[src/rtl/cmp_steer_pkg.sv]
// Shared types and helpers for the cmp_mem_steer memory-request steering unit.
package cmp_steer_pkg;

    // Return source recorded for an in-flight read
    localparam logic TGT_DMEM = 1'b0;
    localparam logic TGT_NIC  = 1'b1;

    // One return slot: a read is due back in this slot, from source src
    typedef struct packed {
        logic valid;
        logic src;
    } slot_t;

    // Depth of the return-slot shift register
    function automatic int MAX_LAT(input int a, input int b);
        return (a > b) ? a : b;
    endfunction

endpackage

[src/rtl/cmp_steer_lane.sv]
// One node of cmp_mem_steer: request decode, return-slot tracking, stall
// generation and read-data return mux.
// Optional perf counters are built when CMP_MEM_STEER_PERF_CNT_EN is defined.
module cmp_steer_lane
    import cmp_steer_pkg::*;
#(
    parameter int         DATA_W      = 64,
    parameter logic [1:0] NIC_SEL_VAL = 2'b11,
    parameter int         DMEM_RD_LAT = 1,
    parameter int         NIC_RD_LAT  = 1
) (
    input  logic              CLK,
    input  logic              RESET,
    input  logic [1:0]        i_sel_field,
    input  logic              i_memEn,
    input  logic              i_memWrEn,
    input  logic [DATA_W-1:0] i_dmem_din,
    input  logic [DATA_W-1:0] i_nic_do,
    output logic              o_dmem_memEn,
    output logic              o_dmem_memWrEn,
    output logic              o_nic_en,
    output logic              o_nic_wr_en,
    output logic [DATA_W-1:0] o_din,
    output logic              o_rd_valid,
`ifdef CMP_MEM_STEER_PERF_CNT_EN
    output logic [15:0]       o_perf_nic_cnt,
    output logic [15:0]       o_perf_stall_cnt,
`endif
    output logic              o_stall
);

    localparam int D = MAX_LAT(DMEM_RD_LAT, NIC_RD_LAT);

    // r_slot[j] describes the read returning j cycles from now
    slot_t [D-1:0] r_slot;
    slot_t [D-1:0] w_slot_nxt;

    logic w_hit_nic;
    logic w_is_rd;
    logic w_owned;
    logic w_accept;
    int   w_lat;

    // Decode, collision check and target strobes
    always_comb begin
        w_hit_nic = i_memEn && (i_sel_field == NIC_SEL_VAL);
        // memEn with memWrEn is a write, so only pure reads occupy slots
        w_is_rd   = i_memEn && !i_memWrEn;
        w_lat     = w_hit_nic ? NIC_RD_LAT : DMEM_RD_LAT;
        // The return cycle issue+L is already owned if slot L is valid now;
        // L == D lies beyond the register and is always free
        w_owned   = 1'b0;
        for (int j = 0; j < D; j++) begin
            if (j == w_lat) w_owned = r_slot[j].valid;
        end
        o_stall        = w_is_rd && w_owned && !RESET;
        w_accept       = i_memEn && !o_stall && !RESET;
        o_nic_en       = w_accept && w_hit_nic;
        o_nic_wr_en    = w_accept && w_hit_nic && i_memWrEn;
        o_dmem_memEn   = w_accept && !w_hit_nic;
        o_dmem_memWrEn = w_accept && !w_hit_nic && i_memWrEn;
    end

    // Return mux: recorded source in a return cycle, dmem data otherwise
    always_comb begin
        o_rd_valid = r_slot[0].valid && !RESET;
        o_din      = i_dmem_din;
        if (o_rd_valid && (r_slot[0].src == TGT_NIC)) o_din = i_nic_do;
    end

    // Next slot state: shift toward slot 0, then record an accepted read
    always_comb begin
        w_slot_nxt = '0;
        for (int j = 0; j < D - 1; j++) begin
            w_slot_nxt[j] = r_slot[j+1];
        end
        for (int j = 0; j < D; j++) begin
            if (w_accept && w_is_rd && (j == w_lat - 1)) begin
                w_slot_nxt[j].valid = 1'b1;
                w_slot_nxt[j].src   = w_hit_nic ? TGT_NIC : TGT_DMEM;
            end
        end
    end

    // Slot register; reset discards every in-flight read
    always_ff @(posedge CLK) begin
        if (RESET) r_slot <= '0;
        else       r_slot <= w_slot_nxt;
    end

`ifdef CMP_MEM_STEER_PERF_CNT_EN
    logic [15:0] r_perf_nic_cnt;
    logic [15:0] r_perf_stall_cnt;

    // Saturating counters of accepted NIC accesses and stall cycles
    always_ff @(posedge CLK) begin
        if (RESET) begin
            r_perf_nic_cnt   <= '0;
            r_perf_stall_cnt <= '0;
        end else begin
            if (o_nic_en && (r_perf_nic_cnt != 16'hFFFF))
                r_perf_nic_cnt <= r_perf_nic_cnt + 16'd1;
            if (o_stall && (r_perf_stall_cnt != 16'hFFFF))
                r_perf_stall_cnt <= r_perf_stall_cnt + 16'd1;
        end
    end

    assign o_perf_nic_cnt   = r_perf_nic_cnt;
    assign o_perf_stall_cnt = r_perf_stall_cnt;
`endif

endmodule

[src/rtl/cmp_mem_steer.sv]
// Per-node memory-request steering between NODES processors, their data
// memories and the NIC. Buses are big-endian: node i owns [i*W : i*W+W-1].
// Define CMP_MEM_STEER_PERF_CNT_EN to add the perf_nic_cnt/perf_stall_cnt outputs.
module cmp_mem_steer
    import cmp_steer_pkg::*;
#(
    parameter int         NODES       = 4,
    parameter int         DATA_W      = 64,
    parameter int         ADDR_W      = 32,
    parameter int         NIC_SEL_MSB = 16,
    parameter logic [1:0] NIC_SEL_VAL = 2'b11,
    parameter int         NIC_ADDR_W  = 2,
    parameter int         DMEM_RD_LAT = 1,
    parameter int         NIC_RD_LAT  = 1
) (
    input  logic                         CLK,
    input  logic                         RESET,
    input  logic [0:NODES*ADDR_W-1]      proc_addr,
    input  logic [0:NODES*DATA_W-1]      proc_dout,
    input  logic [0:NODES-1]             proc_memEn,
    input  logic [0:NODES-1]             proc_memWrEn,
    output logic [0:NODES*DATA_W-1]      proc_din,
    output logic [0:NODES-1]             proc_rd_valid,
    output logic [0:NODES-1]             proc_stall,
    output logic [0:NODES*ADDR_W-1]      dmem_addr,
    output logic [0:NODES*DATA_W-1]      dmem_dout,
    output logic [0:NODES-1]             dmem_memEn,
    output logic [0:NODES-1]             dmem_memWrEn,
    input  logic [0:NODES*DATA_W-1]      dmem_din,
    output logic [0:NODES*NIC_ADDR_W-1]  nic_addr,
    output logic [0:NODES*DATA_W-1]      nic_di,
    output logic [0:NODES-1]             nic_en,
    output logic [0:NODES-1]             nic_wr_en,
`ifdef CMP_MEM_STEER_PERF_CNT_EN
    output logic [0:NODES*16-1]          perf_nic_cnt,
    output logic [0:NODES*16-1]          perf_stall_cnt,
`endif
    input  logic [0:NODES*DATA_W-1]      nic_do
);

    // Address and write data pass straight through to both targets
    assign dmem_addr = proc_addr;
    assign dmem_dout = proc_dout;
    assign nic_di    = proc_dout;

    for (genvar i = 0; i < NODES; i++) begin : g_lane
        logic [1:0] w_sel_field;

        assign w_sel_field = proc_addr[i*ADDR_W + NIC_SEL_MSB +: 2];
        assign nic_addr[i*NIC_ADDR_W +: NIC_ADDR_W] =
            proc_addr[i*ADDR_W + ADDR_W - NIC_ADDR_W +: NIC_ADDR_W];

        cmp_steer_lane #(
            .DATA_W      (DATA_W),
            .NIC_SEL_VAL (NIC_SEL_VAL),
            .DMEM_RD_LAT (DMEM_RD_LAT),
            .NIC_RD_LAT  (NIC_RD_LAT)
        ) u_lane (
            .CLK            (CLK),
            .RESET          (RESET),
            .i_sel_field    (w_sel_field),
            .i_memEn        (proc_memEn[i]),
            .i_memWrEn      (proc_memWrEn[i]),
            .i_dmem_din     (dmem_din[i*DATA_W +: DATA_W]),
            .i_nic_do       (nic_do[i*DATA_W +: DATA_W]),
            .o_dmem_memEn   (dmem_memEn[i]),
            .o_dmem_memWrEn (dmem_memWrEn[i]),
            .o_nic_en       (nic_en[i]),
            .o_nic_wr_en    (nic_wr_en[i]),
            .o_din          (proc_din[i*DATA_W +: DATA_W]),
            .o_rd_valid     (proc_rd_valid[i]),
`ifdef CMP_MEM_STEER_PERF_CNT_EN
            .o_perf_nic_cnt   (perf_nic_cnt[i*16 +: 16]),
            .o_perf_stall_cnt (perf_stall_cnt[i*16 +: 16]),
`endif
            .o_stall        (proc_stall[i])
        );
    end

endmodule

[config.mk]
export PLATFORM = ihp-sg13g2
export DESIGN_NAME = cmp_mem_steer
export DESIGN_NICKNAME = d
export VERILOG_FILES = /design/src/rtl/cmp_steer_pkg.sv /design/src/rtl/cmp_steer_lane.sv /design/src/rtl/cmp_mem_steer.sv
export SDC_FILE = /design/constraint.sdc
export NUM_CORES = 1
export LEC_CHECK = 0
export BUFFER_PORTS_ARGS = -buffer_cell sg13g2_buf_2
export CAP_MARGIN = 20
export CORE_AREA = 35 35 590 593
export CTS_BUF_LIST = sg13g2_buf_8
export DETAILED_ROUTE_END_ITERATION = 7
export DIE_AREA = 0 0 625 628
export PLACE_DENSITY_LB_ADDON = 0.12
export REMOVE_ABC_BUFFERS = 1
export SLEW_MARGIN = 20
export SYNTH_ARGS = -nofsm -noshare
export SYNTH_HDL_FRONTEND = slang
export SYNTH_SLANG_ARGS = --single-unit
[constraint.sdc]
create_clock -name CLK -period 1.25 [get_ports CLK]
set_input_delay 0.3125 -clock CLK [delete_from_list [all_inputs] [get_ports CLK]]
set_output_delay 0.3125 -clock CLK [all_outputs]
set_load 0.02 [all_outputs]
[ihp-sg13g2_excerpts/config.mk]
# Excerpt of ihp-sg13g2/config.mk
# A value set with ?= is a default, which the design's own settings replace.
export DONT_USE_CELLS += \
sg13g2_lgcp_1 \
sg13g2_sighold \
sg13g2_slgcp_1 \
sg13g2_dfrbp_2
export IO_PLACER_V ?= Metal2
export IO_PLACER_H ?= Metal3
export CORE_MARGIN ?= 17.5
export PLACE_DENSITY ?= 0.65
export MIN_ROUTING_LAYER    ?= Metal2
export MAX_ROUTING_LAYER    ?= Metal5
[ihp-sg13g2_excerpts/tech.lef]
# Excerpt of ihp-sg13g2/lef/sg13g2_tech.lef
LAYER Metal2
  TYPE ROUTING ;
  DIRECTION VERTICAL ;
  PITCH 0.48 ;
  WIDTH 0.20 ;
END Metal2
LAYER Metal3
  TYPE ROUTING ;
  DIRECTION HORIZONTAL ;
  PITCH 0.42 ;
  WIDTH 0.20 ;
END Metal3
LAYER Metal4
  TYPE ROUTING ;
  DIRECTION VERTICAL ;
  PITCH 0.48 ;
  WIDTH 0.20 ;
END Metal4
LAYER Metal5
  TYPE ROUTING ;
  DIRECTION HORIZONTAL ;
  PITCH 0.42 ;
  WIDTH 0.20 ;
END Metal5
# Excerpt of ihp-sg13g2/lef/sg13g2_stdcell.lef
SITE CoreSite
  CLASS CORE ;
  SIZE 0.48 BY 3.78 ;
END CoreSite
[ihp-sg13g2_excerpts/setRC.tcl]
# Excerpt of ihp-sg13g2/setRC.tcl
# kohm/um and pF/um, for estimates until the routed wires are extracted.
set_layer_rc -layer Metal2 -resistance 2.53519E-03 -capacitance 1.69121E-04
set_layer_rc -layer Metal3 -resistance 1.54329E-03 -capacitance 1.82832E-04
set_layer_rc -layer Metal4 -resistance 6.31424E-04 -capacitance 1.66454E-04
set_layer_rc -layer Metal5 -resistance 6.84051E-04 -capacitance 8.57431E-05
set_wire_rc -signal -resistance 2.07259E-03 -capacitance 1.73072E-04
set_wire_rc -clock -resistance 2.48603E-03 -capacitance 1.44812E-04
[ihp-sg13g2_excerpts/cells.lib]
/* An excerpt, not the whole library; the values are those that the flow read. It holds, for a
   selection of cell families, the type with the most total area after synthesis (run 1). Some cells
   of the worst setup path after layout (run 1) are included. Some of that path's arcs have their
   delay table, with only the index points near the path's slews and loads. Where several tables fit
   an arc's edges, the slowest sets its delay; tables that set no delay on this path are left out.
   Everything else is left out. */
/* ihp-sg13g2/lib/sg13g2_stdcell_typ_1p20V_25C.lib */
library (sg13g2_stdcell_typ_1p20V_25C) {
  delay_model : table_lookup;
  capacitive_load_unit (1,pf);
  leakage_power_unit : "1pW";
  time_unit : "1ns";
  voltage_unit : "1V";
  input_threshold_pct_fall : 50;
  input_threshold_pct_rise : 50;
  nom_temperature : 25;
  nom_voltage : 1.2;
  output_threshold_pct_fall : 50;
  output_threshold_pct_rise : 50;
  slew_lower_threshold_pct_fall : 20;
  slew_lower_threshold_pct_rise : 20;
  slew_upper_threshold_pct_fall : 80;
  slew_upper_threshold_pct_rise : 80;
  operating_conditions (sg13g2_stdcell_typ_1p20V_25C) {
    process : 1;
    temperature : 25;
    voltage : 1.2;
  }
  lu_table_template (TIMING_DELAY_7x7ds1) {
    variable_1 : input_net_transition;
    variable_2 : total_output_net_capacitance;
  }
  cell (sg13g2_buf_1) {
    area : 7.2576;
    cell_leakage_power : 110.317;
    pin (X) {
      direction : "output";
      function : "A";
      timing () {
        related_pin : "A";
        timing_sense : positive_unate;
        timing_type : combinational;
        cell_fall (TIMING_DELAY_7x7ds1) {
          index_1 ("0.0186, 0.0966, 0.174");
          index_2 ("0.001, 0.0234");
          values ( \
            "0.0526983, 0.107891", \
            "0.0854813, 0.142136", \
            "0.105421, 0.163464" \
          );
        }
      }
    }
    pin (A) {
      direction : "input";
      capacitance : 0.00226339;
    }
  }
  cell (sg13g2_buf_8) {
    area : 23.5872;
    pin (X) {
      direction : "output";
      function : "A";
      timing () {
        related_pin : "A";
        timing_sense : positive_unate;
        timing_type : combinational;
        cell_rise (TIMING_DELAY_7x7ds1) {
          index_1 ("0.0186, 0.0966");
          index_2 ("0.001, 0.1872, 0.312");
          values ( \
            "0.0558704, 0.128711, 0.172578", \
            "0.0936785, 0.167695, 0.211413" \
          );
        }
      }
    }
    pin (A) {
      direction : "input";
      capacitance : 0.00856578;
    }
  }
  cell (sg13g2_dfrbpq_1) {
    area : 48.9888;
    cell_leakage_power : 510.516;
    pin (Q) {
      direction : "output";
      function : "IQ";
    }
    pin (CLK) {
      direction : "input";
      capacitance : 0.00276968;
    }
    pin (D) {
      direction : "input";
      capacitance : 0.00141962;
    }
    pin (RESET_B) {
      direction : "input";
      capacitance : 0.00508666;
    }
    ff (IQ,IQN) {
      clear : "RESET_B'";
      clocked_on : "CLK";
      next_state : "D";
    }
  }
  cell (sg13g2_mux2_1) {
    area : 18.144;
    cell_leakage_power : 246.339;
    pin (X) {
      direction : "output";
      function : "(!S*A0)+(S*A1)";
      timing () {
        related_pin : "S";
        timing_sense : negative_unate;
        timing_type : combinational;
        when : "(A0 * !A1)";
        cell_rise (TIMING_DELAY_7x7ds1) {
          index_1 ("0.0186, 0.0966");
          index_2 ("0.001, 0.0234");
          values ( \
            "0.115562, 0.184804", \
            "0.148863, 0.218209" \
          );
        }
      }
    }
    pin (A0) {
      direction : "input";
      capacitance : 0.00278055;
    }
    pin (A1) {
      direction : "input";
      capacitance : 0.00288461;
    }
    pin (S) {
      direction : "input";
      capacitance : 0.00505031;
    }
  }
  cell (sg13g2_nand3b_1) {
    area : 12.7008;
    pin (Y) {
      direction : "output";
      function : "!(!A_N*B*C)";
      timing () {
        related_pin : "A_N";
        timing_sense : positive_unate;
        timing_type : combinational;
        cell_fall (TIMING_DELAY_7x7ds1) {
          index_1 ("0.0186, 0.0966");
          index_2 ("0.001, 0.0234");
          values ( \
            "0.0761481, 0.214057", \
            "0.107709, 0.245637" \
          );
        }
      }
    }
    pin (A_N) {
      direction : "input";
      capacitance : 0.00222256;
    }
    pin (B) {
      direction : "input";
      capacitance : 0.00297309;
    }
    pin (C) {
      direction : "input";
      capacitance : 0.00298984;
    }
  }
  cell (sg13g2_nor2b_1) {
    area : 9.072;
    cell_leakage_power : 130.258;
    pin (Y) {
      direction : "output";
      function : "!(A+!B_N)";
    }
    pin (A) {
      direction : "input";
      capacitance : 0.00292348;
    }
    pin (B_N) {
      direction : "input";
      capacitance : 0.00226593;
    }
  }
}
=== Word-level counts from Yosys, hierarchy flattened ===
Index checks and enable logic that the tools add are counted.

* Register bits: 8
* Bits of input ports: 906
* Output and inout bits: 928
* Word-level logic and storage cells: 81
* RAM bits: 0
* Bits in latches: 0
* Memories: 0
* Bits in read-only memories: 0

* Magnitude comparators: 0
* Divide/modulo/power cells: 0
* $add $sub $neg: 0
* Equality and inequality tests: 4
* Reduce and logical (&&, ||, !) cells: 53
* Bitwise gates (word level): 4
* Mux-type cells: 12
* Shift-type cells: 0
* Multipliers: 0

{| class="wikitable"
|+ Operators with widths
! operator !! count
|-
| $mux W64 || 4
|-
| $logic_and A1 B1 Y1 || 40
|-
| $logic_not A1 Y1 || 9
|-
| $eq A2 B2 Y1 const B || 4
|-
| $mux W2 || 4
|-
| $reduce_or A2 Y1 || 4
|-
| $mux W1 || 4
|-
| $not A1 Y1 || 4
|}

=== Longest topological paths before layout ===
Gate-level depths: netlist (run 1).

* Depth in word-level cells: 5
* Gate-level depth with buffers: 5
* Depth with buffers taken out: 2

=== Cells and area by module ===
A second synthesis (run 1) with hierarchy kept.

* Cell total of the unflattened synthesis: 1004
* Area total of the unflattened synthesis: 11481.5 sq um

{| class="wikitable"
|+ By module, submodules not included
! module !! instances !! sequential area each (sq um) !! cells an instance !! area each (sq um)
|-
| cmp_steer_lane || 4 || 98.0 || 89 || 1694.6
|-
| cmp_mem_steer || 1 || 0.0 || 648 || 4702.9
|}

=== Worst setup path before layout (run 1) ===
No wires, ideal clock.

* Path type: in2out
* Start point: in RESET
* End point: out proc_din[100] (netlist name)
* Arrival time: 907 ps
* Path buffers: 3
* Stages: 5
* Required time: 938 ps
* Setup slack: 31 ps
* Cells stage by stage: buf_8 nand3b_1 buf_8 buf_16 mux2_1

* Cells in the longest elaborated chain, start to end: 4

{| class="wikitable"
|+ RTL lines
! element !! line !! text
|-
| from (decl) || cmp_mem_steer.sv:17 || <nowiki>input logic RESET,</nowiki>
|-
| $logic_not A1 Y1 || - ||
|-
| $logic_and A1 B1 Y1 || cmp_steer_lane.sv:66 || <nowiki>o_rd_valid = r_slot[0].valid && !RESET;</nowiki>
|-
| $logic_and A1 B1 Y1 || cmp_steer_lane.sv:68 || <nowiki>if (o_rd_valid && (r_slot[0].src == TGT_NIC)) o_din = i_nic_do;</nowiki>
|-
| $mux W64 || cmp_steer_lane.sv:68 ||
|-
| to (decl) || cmp_mem_steer.sv:22 || <nowiki>output logic [0:NODES*DATA_W-1] proc_din,</nowiki>
|}

No other way between the ends.

=== Final worst setup path (run 1) ===
* Start point: in RESET
* End point: out proc_din[83] (netlist name)

Same word-level chain as after synthesis.

=== Cells and area after synthesis (run 1), for the excerpt's cell types ===
{| class="wikitable"
|+ Cells by type
! cell !! count !! area (sq um)
|-
| buf_1 || 672 || 4877.1
|-
| mux2_1 || 256 || 4644.9
|-
| dfrbpq_1 || 8 || 391.9
|-
| buf_8 || 5 || 117.9
|-
| nor2b_1 || 10 || 90.7
|-
| nand3b_1 || 6 || 76.2
|-
| other types (10) || 56 || 1349.9
|-
| all cells || 1013 || 11548.7
|}

=== Slew, load and delay along the final worst setup path (run 1) ===
Extracted parasitics: loads include the wires, and delays are computed at the effective capacitance, not at the whole load.

* Path type: in2out
* Input arrival: 0.3125 ns

{| class="wikitable"
|+ Arcs
! cell !! arc !! edge in and out !! wire delay to the input (ns) !! input transition (ns) !! output load (pF) !! cell delay (ns) !! arrival at the output (ns)
|-
| buf_16 || A to X || fall to fall || 0.0012 || 0.0025 || 0.0551 || 0.0640 || 0.3777
|-
| buf_1 || A to X || fall to fall || 0.0027 || 0.0253 || 0.0066 || 0.0692 || 0.4496
|-
| nand3b_1 || A_N to Y || fall to fall || 0.0001 || 0.0297 || 0.0091 || 0.1306 || 0.5804
|-
| buf_8 || A to X || fall to fall || 0.0001 || 0.1002 || 0.1118 || 0.1348 || 0.7153
|-
| buf_16 || A to X || fall to fall || 0.0082 || 0.0628 || 0.0810 || 0.0976 || 0.8211
|-
| buf_16 || A to X || fall to fall || 0.0028 || 0.0316 || 0.0281 || 0.0741 || 0.8980
|-
| mux2_1 || S to X || fall to rise || 0.0003 || 0.0215 || 0.0147 || 0.1591 || 1.0574
|-
| buf_8 || A to X || rise to rise || 0.0002 || 0.0737 || 0.0358 || 0.0959 || 1.1536
|}

* Arrival time: 1.1549 ns
* Required time: 0.9375 ns
* Setup slack: -0.2174 ns

==> key figures, run 1 <==
Outcome
  – Status: complete, but fails checks
  – Failing checks: negative setup slack

Synth
  – Seq/Total Area, Yosys: 3.39%
  – Most common cell in the netlist: buf_1
  – Syn avg cell area: 11.4 µm²
  – Flops & latches, synth: 8
  – Synth Flop Type: dfrbpq_1
  – Yosys top cell by area: buf_1
  – Synth Cell Area: 11500 µm²
  – Post-synth cell types: 16
  – Post-synth top area share: a little over two fifths
  – Synth top cells by count: buf_1, mux2_1, buf_16, nor2_1, nor2b_1
  – Synth warnings: 1
  – Synth top area cells: buf_1, mux2_1, buf_16, dfrbpq_1, buf_8
  – Post-synthesis cell count: 1013

Clock tree
  – CTS tree: built
  – Worst-path clk slew: 30 ps
  – Htree depth: 1
  – Cts hold-fix bufs: 0
  – Clock sink total: 8
  – Inserted Clock Buffers: 3
  – Root Buffer: buf_8
  – CTS max path bufs: 2

Drt
  – Metal4 WL: between 20000 and 25000 µm
  – Vias post-DR: 8909
  – Final ANT Viol Nets: 0
  – 1st-iter DRT viols: 1078
  – Wire length on Metal3: 184000 µm
  – Final WL: 400000 µm
  – TritonRoute pass-1 iters: 4
  – Via-to-Cell Ratio: 7.14
  – DR DRC count: 0
  – DR WL/cell: 321 µm
  – Metal2 WL: between 100000 and 150000 µm

Floorplan
  – I/O pin total: 1834
  – N_taps: 0
  – Die area: 393000 µm²
  – Die Wd: 625 µm
  – Core Area: roughly 300000 µm²
  – Die Y: 628 µm
  – Initial core utilization: 3.77%
  – Num rows: 146

Timing
  – Setup TNS: -46020 ps
  – Max-fanout violation count: 0
  – Endpoints failing setup: 265
  – Max_slew headroom: 92.4%
  – Fin Hold WS: about 320 ps
  – Tmin final: 1470 ps
  – RSZ-0062 raised after global routing: yes
  – Period utilisation layout: 117%
  – F_max: 681 MHz
  – Fin. Hold Viols: 0
  – Slew Limit Fails: 0
  – Slew @ Worst Pin: 191 ps
  – PnR worst setup slack: -217 ps

Layout
  – Final Instance Area: 19600 µm²
  – Register area: 392 µm²
  – Post-Layout Cell Count: 1247
  – Area of the multi-input gates: 5100 µm²
  – Area Growth Syn to Fin: 69.7%
  – Final #Nets: 2155
  – Max reg flops: 8
  – Fillers: about 24000
  – Diode count: 0
  – Biggest registers after layout: g_lane.u_lane.r_slot (8)
  – Biggest register: g_lane.u_lane.r_slot
  – Share of cells above drive strength 1: 74.3%

Worst hold path
  – Worst Hold Class: in -> reg
  – Hold depth: 2

Place
  – IO buf count: between 800 and 900
  – Placement Cell Area: 14400 µm²
  – Final HPWL DP: about 380000 µm
  – Placed Instances: about 1200
  – GP Congestion: 0.760
  – Pre-CTS setup slack: -592 ps

Worst setup path
  – Crit path cell chain: buf_16 -> buf_1 -> nand3b_1 -> buf_8 -> buf_16 -> buf_16 -> mux2_1 -> buf_8
  – Worst path required time: about 940 ps
  – CP max-delay cell: mux2_1
  – Critical path type: in -> out
  – Worst path arrival time: 1150 ps
  – CP Max Fanout: 8
  – CP max stage delay: 160 ps
  – Crit path top cell by count: buf_16
  – Type of origin of the critical path: input port
  – Crit path capture type: output port

Power and ir drop
  – Worst vdd ir: 0.00178 V
  – Pleak: 18100 nW
  – Pwr Density: 159 nW/µm²

Flow run
  – Maxcap violations: 0

GRT
  – Gr usage total: 12.6%
  – Initial antenna violation count: 11
  – Overflow after GRT: 0
  – Largest net degree at the start of global routing: 9
  – Vias in the first global route: 8783
  – Global-route wire length before repair: 420000 µm
==> what timing repair did <==
| item | in CTS | in global routing |
|---|---|---|
| setup buffers | 16 | 22 |
| pin swaps | 1 | 1 |
| endpoints found under the setup margin | 274 | 271 |
| gates resized for setup | 420 | 77 |
==> worst paths after layout <==
check	startpoint	endpoint	slack [ps]
worst min-delay path	proc_memWrEn[3]	g_lane[3].u_lane.r_slot[1]	320
worst max-delay path	RESET	proc_din[83]	-220
==> power breakdown <==
group          internal (mW)  switching (mW)
logic                   1.44            1.03
registers              0.355         0.00188
clock network          0.177          0.0937
total                   1.97            1.12
==> cells in the final DEF, fill, tap and decap left out <==
cell and instances:
nand2b_1 2, tiehi 8, nand2_1 4, dfrbpq_1 8
buf_2 569, inv_1 3, nor2b_1 10, nor2_2 1
buf_8 266, tielo 4, mux2_2 20, nand3b_1 6
buf_1 24, nor3_1 4, and4_1 2, nand2b_2 2
nor3_2 2, buf_4 21, nor2_1 9, mux2_1 236
buf_16 46
==> metal layers <==
metal / share of wire, % / global-route usage [%] / vias to the layer above
Metal1: - / - / 3078
Metal2: 36 / 20.9 / 4862
Metal3: 46 / 20.9 / 643
Metal4: 6.2 / 3.14 / 326
Metal5: 11 / 5.29 / -
==> through the flow <==
stage	utilization [%]	power, mW
floorplan	-	0.910
global placement	4.70	2.24
detailed placement	4.70	2.23
CTS	6.10	3.08
global route	6.40	3.29
finish	6.40	3.11
==> area by class of cell <==
class	instances	area share [%]
Clock buffer	3	0.361
Inverter	3	0.0833
Multi-Input combinational cell	298	26.0
Sequential cell	8	2.00
Tie cell	12	0.444
Timing Repair Buffer	923	71.1
==> kinds of logic after synthesis <==
| group | count (synthesis) | synth area share (%) |
|---|---|---|
| other | 2 | 0.126 |
| multiplexers | 256 | 40.2 |
| buffers and inverters | 705 | 52.9 |
| flip-flops | 8 | 3.39 |
| AND/OR/NAND/NOR | 42 | 3.36 |
==> worst max-delay path: cells and delay by family <==
| family | cells | cell delay, ps |
|---|---|---|
| and+or+nand+nor | 1 | 130 |
| buffers and inverters | 6 | 530 |
| muxes | 1 | 160 |
No activity file was read; power rests on OpenSTA's default activity.
==> run 2: changes to the inputs <==
Clock period 1.25 ns to 1.45 ns, I/O delays scaled along.
==> key figures, run 2 (synthesis gave the netlist of run 1 again) <==
Floorplan
  – N_taps: 0
  – Die Y: 628 µm
  – Initial core utilization: 3.77%
  – I/O pin total: 1834
  – Num rows: 146
  – Die area: about 390000 µm²
  – Die Wd: 625 µm
  – Core Area: roughly 300000 µm²

Layout
  – Register area: 392 µm²
  – Biggest registers after layout: g_lane.u_lane.r_slot (8)
  – Commonest cells after routing, fill and taps aside: buf_2, buf_8, mux2_1
  – Area Growth Syn to Fin: 72.3%
  – Max reg flops: 8
  – Share of cells above drive strength 1: roughly three quarters
  – Biggest register: g_lane.u_lane.r_slot
  – Post-Layout Cell Count: 1243
  – Fillers: 23599
  – Area of the multi-input gates: approximately 5100 µm²
  – Diode count: 0
  – Most common cell after layout, fill and taps aside: buf_2
  – Final #Nets: 2151

Worst setup path
  – Worst path required time: 1090 ps
  – Critical path type: in -> out
  – Crit path capture type: output port
  – Worst Setup SP: RESET
  – CP Max Fanout: 8
  – Worst path arrival time: 1230 ps
  – Type of origin of the critical path: input port
  – Critical Path End: proc_din[66]

Worst hold path
  – Worst Hold Class: in -> reg

Drt
  – DR WL/cell: 323 µm
  – Vias post-DR: 8962
  – 1st-iter DRT viols: 1173
  – Final ANT Viol Nets: 0
  – DR DRC count: 0
  – Final WL: 401000 µm
  – Via-to-Cell Ratio: approximately 7.2
  – TritonRoute pass-1 iters: 5

Place
  – GP Congestion: 0.759
  – Final HPWL DP: 385000 µm
  – IO buf count: 813
  – Placed Instances: 1209

Clock tree
  – Cts hold-fix bufs: 0
  – Inserted Clock Buffers: 3
  – Clock sink total: 8
  – Root Buffer: buf_8
  – CTS max path bufs: 2
  – CTS tree: built
  – Worst-path clk slew: 30 ps
  – Htree depth: 1

Timing
  – Fin Hold WS: 365 ps
  – PnR worst setup slack: -144 ps
  – Slew Limit Fails: 0
  – Max_slew headroom: 91.5%
  – Max-fanout violation count: 0
  – Endpoints failing setup: 261
  – Fin. Hold Viols: 0
  – Tmin final: 1590 ps
  – RSZ-0062 raised after global routing: yes
  – F_max: 628 MHz
  – Period utilisation layout: 110%
  – Slew @ Worst Pin: 213 ps

GRT
  – Largest net degree at the start of global routing: 9
  – Gr usage total: 12.7%
  – Global-route wire length before repair: 421000 µm
  – Overflow after GRT: 0
  – Initial antenna violation count: 11
  – Vias in the first global route: ~8700

Power and ir drop
  – Worst vdd ir: around 0.0012 V
  – Pleak: 18100 nW
  – Internal power: 1.71 mW
  – Pwr Density: 136 nW/µm²
  – Clk pwr share: a little under a tenth
  – Switch Pwr: 0.972 mW
  – Comb power frac: 79.4%
  – Tot Pwr: 2.70 mW
  – Sw Share: 36.0%
  – Reg power frac: between 10% and 20%

Outcome
  – Failing checks: negative setup slack
  – Status: complete, but fails checks

Flow run
  – Maxcap violations: 0
run 2: cell types whose count changed in the layout (fill, tap and decap cells not counted), moves of 6 or more:
cell,change
mux2_1,+6
buf_2,-13
buf_4,-10
mux2_2,-6
buf_8,+14
run 2: layout make-up:
type                       instances  area share, %
clock buffer                       3          0.356
inverter                           3         0.0821
multi-input combinational        298           25.6
sequential                         8           1.97
tie                               12          0.438
timing repair buffer             919           71.5
run 2: power by group through the flow:
stage | Clock, mW | Sequential (mW) | Combinational [mW]
2_1_floorplan | 0 | 0.309 | 0.475
3_3_place_gp | 0 | 0.311 | 1.63
3_5_place_dp | 0 | 0.311 | 1.62
4_1_cts | 0.255 | 0.308 | 2.12
5_1_grt | 0.269 | 0.308 | 2.28
6_report | 0.248 | 0.308 | 2.14
run 2: worst max-delay path, cell delays in order:
cell,delay [ps]
buf_16,60
buf_1,60
nand3b_1,130
buf_8,140
buf_16,100
buf_1,80
mux2_1,170
buf_8,100
run 2: worst min-delay path by stage:
| stage | to | from | cells past startpoint |
|---|---|---|---|
| floorplan | g_lane[0].u_lane.r_slot[1] | proc_memWrEn[0] | 1 |
| global placement | g_lane[0].u_lane.r_slot[1] | proc_memWrEn[0] | 2 |
| CTS | g_lane[0].u_lane.r_slot[1] | proc_memWrEn[0] | 2 |
| global route | g_lane[3].u_lane.r_slot[1] | proc_memWrEn[3] | 2 |
| finish | g_lane[3].u_lane.r_slot[1] | proc_memWrEn[3] | 2 |
| detailed placement | g_lane[0].u_lane.r_slot[1] | proc_memWrEn[0] | 2 |
run 2: what timing repair did:
item,4_1_cts,5_1_grt
setup endpoints to repair,270,271
setup buffers,18,20
resized for setup,448,98
pin swaps,1,0
run 2: layer usage:
| layer | vias to the layer above | GRT usage, % | wire, µm |
|---|---|---|---|
| Metal2 | 4828 | 21.0 | 145000 |
| Metal5 | - | 5.30 | 45300 |
| Metal3 | 720 | 20.9 | 184000 |
| Metal1 | 3070 | - | - |
| Metal4 | 344 | 3.08 | 26200 |
run 2: through the flow:
step           setup slack (ps)  cell area, µm²  util [%]  setup TNS [ps]
2_1_floorplan             -1740            5530         -         -445420
3_5_place_dp               -424           14400      4.71          -61260
4_1_cts                    -213           19000      6.21          -39940
5_1_grt                    -268           19900      6.50          -52620
3_3_place_gp               -421           14400      4.71          -60010
6_report                   -144           19900      6.50          -23570
==> run 3: changes to the inputs <==
--- a/config.mk
+++ b/config.mk
@@ -6,10 +6,11 @@
 export NUM_CORES = 1
 export LEC_CHECK = 0
+export ABC_CLOCK_PERIOD_IN_PS = 2000
 export BUFFER_PORTS_ARGS = -buffer_cell sg13g2_buf_2
 export CAP_MARGIN = 20
-export CORE_AREA = 35 35 590 593
+export CORE_AREA = 35 35 585 588
 export CTS_BUF_LIST = sg13g2_buf_8
 export DETAILED_ROUTE_END_ITERATION = 7
-export DIE_AREA = 0 0 625 628
+export DIE_AREA = 0 0 620 623
 export PLACE_DENSITY_LB_ADDON = 0.12
 export REMOVE_ABC_BUFFERS = 1
==> constraint.sdc (replaced) <==
create_clock -name CLK -period 2 [get_ports CLK]
set_input_delay 0.1 -clock CLK [delete_from_list [all_inputs] [get_ports CLK]]
set_output_delay 0.1 -clock CLK [all_outputs]
set_load 0.02 [all_outputs]
==> key figures, run 3 (synthesis gave the netlist of run 1 again) <==
Floorplan
  – Core Area: between 300000 and 400000 µm²
  – Die Wd: 620 µm
  – I/O pin total: 1834
  – Die area: 386000 µm²
  – N_taps: 0
  – Initial core utilization: 3.83%
  – Num rows: 145
  – Die Y: about 620 µm

Worst setup path
  – Crit path cell chain: nand3b_1 -> buf_2 -> buf_1 -> mux2_1 -> buf_2
  – Crit path top cell by count: buf_2
  – CP Max Fanout: 8
  – Type of origin of the critical path: register
  – CP max-delay cell: nand3b_1
  – CP bufs+invs: 3
  – CP max stage delay: 450 ps
  – Crit path capture type: output port
  – Worst path required time: 1900 ps
  – Worst path arrival time: around 1500 ps
  – Critical path type: reg -> out
  – Crit path max-delay family: buffers and inverters

Flow run
  – Maxcap violations: 0

Clock tree
  – CTS max path bufs: 2
  – Cts hold-fix bufs: 0
  – Clock sink total: 8
  – Htree depth: 1
  – Post-CTS Setup Bufs: 0
  – Post-CTS Resized: 0
  – Root Buffer: buf_8
  – CTS tree: built
  – Worst-path clk slew: 30 ps
  – Inserted Clock Buffers: 3

Drt
  – 1st-iter DRT viols: around 1500
  – Final WL: 429000 µm
  – DR WL/cell: roughly 360 µm
  – Via-to-Cell Ratio: 7.92
  – Final ANT Viol Nets: 0
  – Vias post-DR: roughly 9400
  – TritonRoute pass-1 iters: 4
  – DR DRC count: 0

Worst hold path
  – Worst Hold Class: in -> reg

Timing
  – Tmin final: 1640 ps
  – Slew @ Worst Pin: 504 ps
  – Endpoints failing setup: 0
  – Fin. Hold Viols: 0
  – Period utilisation layout: 82.2%
  – Slew Limit Fails: 0
  – Max-fanout violation count: 0
  – F_max: between 600 and 700 MHz
  – RSZ-0062 raised after global routing: no
  – Max_slew headroom: 79.9%

Layout
  – Biggest register: g_lane.u_lane.r_slot
  – Commonest cells after routing, fill and taps aside: buf_2, mux2_1, buf_1
  – Share of cells above drive strength 1: 69.5%
  – Final core utilization: around 4.5%
  – Max reg flops: 8
  – Final #Nets: 2100
  – Biggest registers after layout: g_lane.u_lane.r_slot (8)
  – Most common cell after layout, fill and taps aside: buf_2
  – Area Growth Syn to Fin: 18.4%

Power and ir drop
  – Pwr Density: 116 nW/µm²
  – Tot Pwr: 1.59 mW
  – Pleak: 18000 nW
  – Worst vdd ir: 0.000405 V

GRT
  – Largest net degree at the start of global routing: 9
  – Vias in the first global route: roughly 8400
  – Overflow after GRT: 0
  – Global-route wire length before repair: roughly 450000 µm
  – Initial antenna violation count: 14
  – Gr usage total: approximately 14%

Place
  – IO buf count: 813
  – Final HPWL DP: 413000 µm
  – GP Congestion: a little under 0.8

Outcome
  – Status: finished clean
-- run 3: changes by cell type in the layout (fill, tap and decap cells not counted), moves of 2 or more --
cell / previous run / this run
buf_8: 280 / 6
buf_2: 556 / 814
buf_16: 51 / 6
buf_1: 24 / 43
mux2_1: 242 / 256
mux2_2: 14 / 0
buf_4: 11 / 2
nor2b_1: 5 / 10
nor2b_2: 5 / 0
nor2_1: 6 / 10
nor2_2: 4 / 0
nand2b_1: 2 / 4
nand2b_2: 2 / 0
-- run 3: power by group --
part	switching (mW)	internal, mW
Combinational	0.631	0.550
Sequential	0.00185	0.222
Clock	0.0553	0.110
-- run 3: metal layers --
metal | part of all wire (%) | global-route usage (%) | wire [µm] | up-vias
Metal3 | 45 | 22.3 | 192000 | 914
Metal1 | - | - | - | 2965
Metal4 | 8.8 | 4.76 | 37700 | 316
Metal2 | 38 | 23.7 | 161000 | 5253
Metal5 | 8.9 | 4.52 | 38200 | -
-- run 3: worst paths after layout --
check	from	to	cells after the start
worst max-delay path	g_lane[0].u_lane.r_slot[1]	proc_din[10]	5
worst min-delay path	proc_memWrEn[3]	g_lane[3].u_lane.r_slot[1]	2
-- run 3: per-stage QoR --
| stage | cell area, µm² | hold WS (ps) | setup slack (ps) | std cells | TNS (ps) |
|---|---|---|---|---|---|
| after detailed placement | 13600 | 251 | 198 | 1187 | 0 |
| after global placement | 13600 | 251 | 218 | 1187 | 0 |
| after CTS | 13600 | 63.1 | 57.7 | 1190 | 0 |
| after global routing | 13700 | 60.3 | 13.4 | 1193 | 0 |
| final | 13700 | 105 | 356 | 1193 | 0 |
| after floorplan | 5530 | 156 | -721 | 321 | -184220 |
-- run 3: cell type report --
class                   instances  area (µm²)
repair buffers                868        8070
diodes                          1        5.44
tie cells                      12        87.1
clock buffers                   3        70.8
fillers                     23610      288000
inverters                       3        16.3
flip-flops and latches          8         392
multi-input cells             298        5030
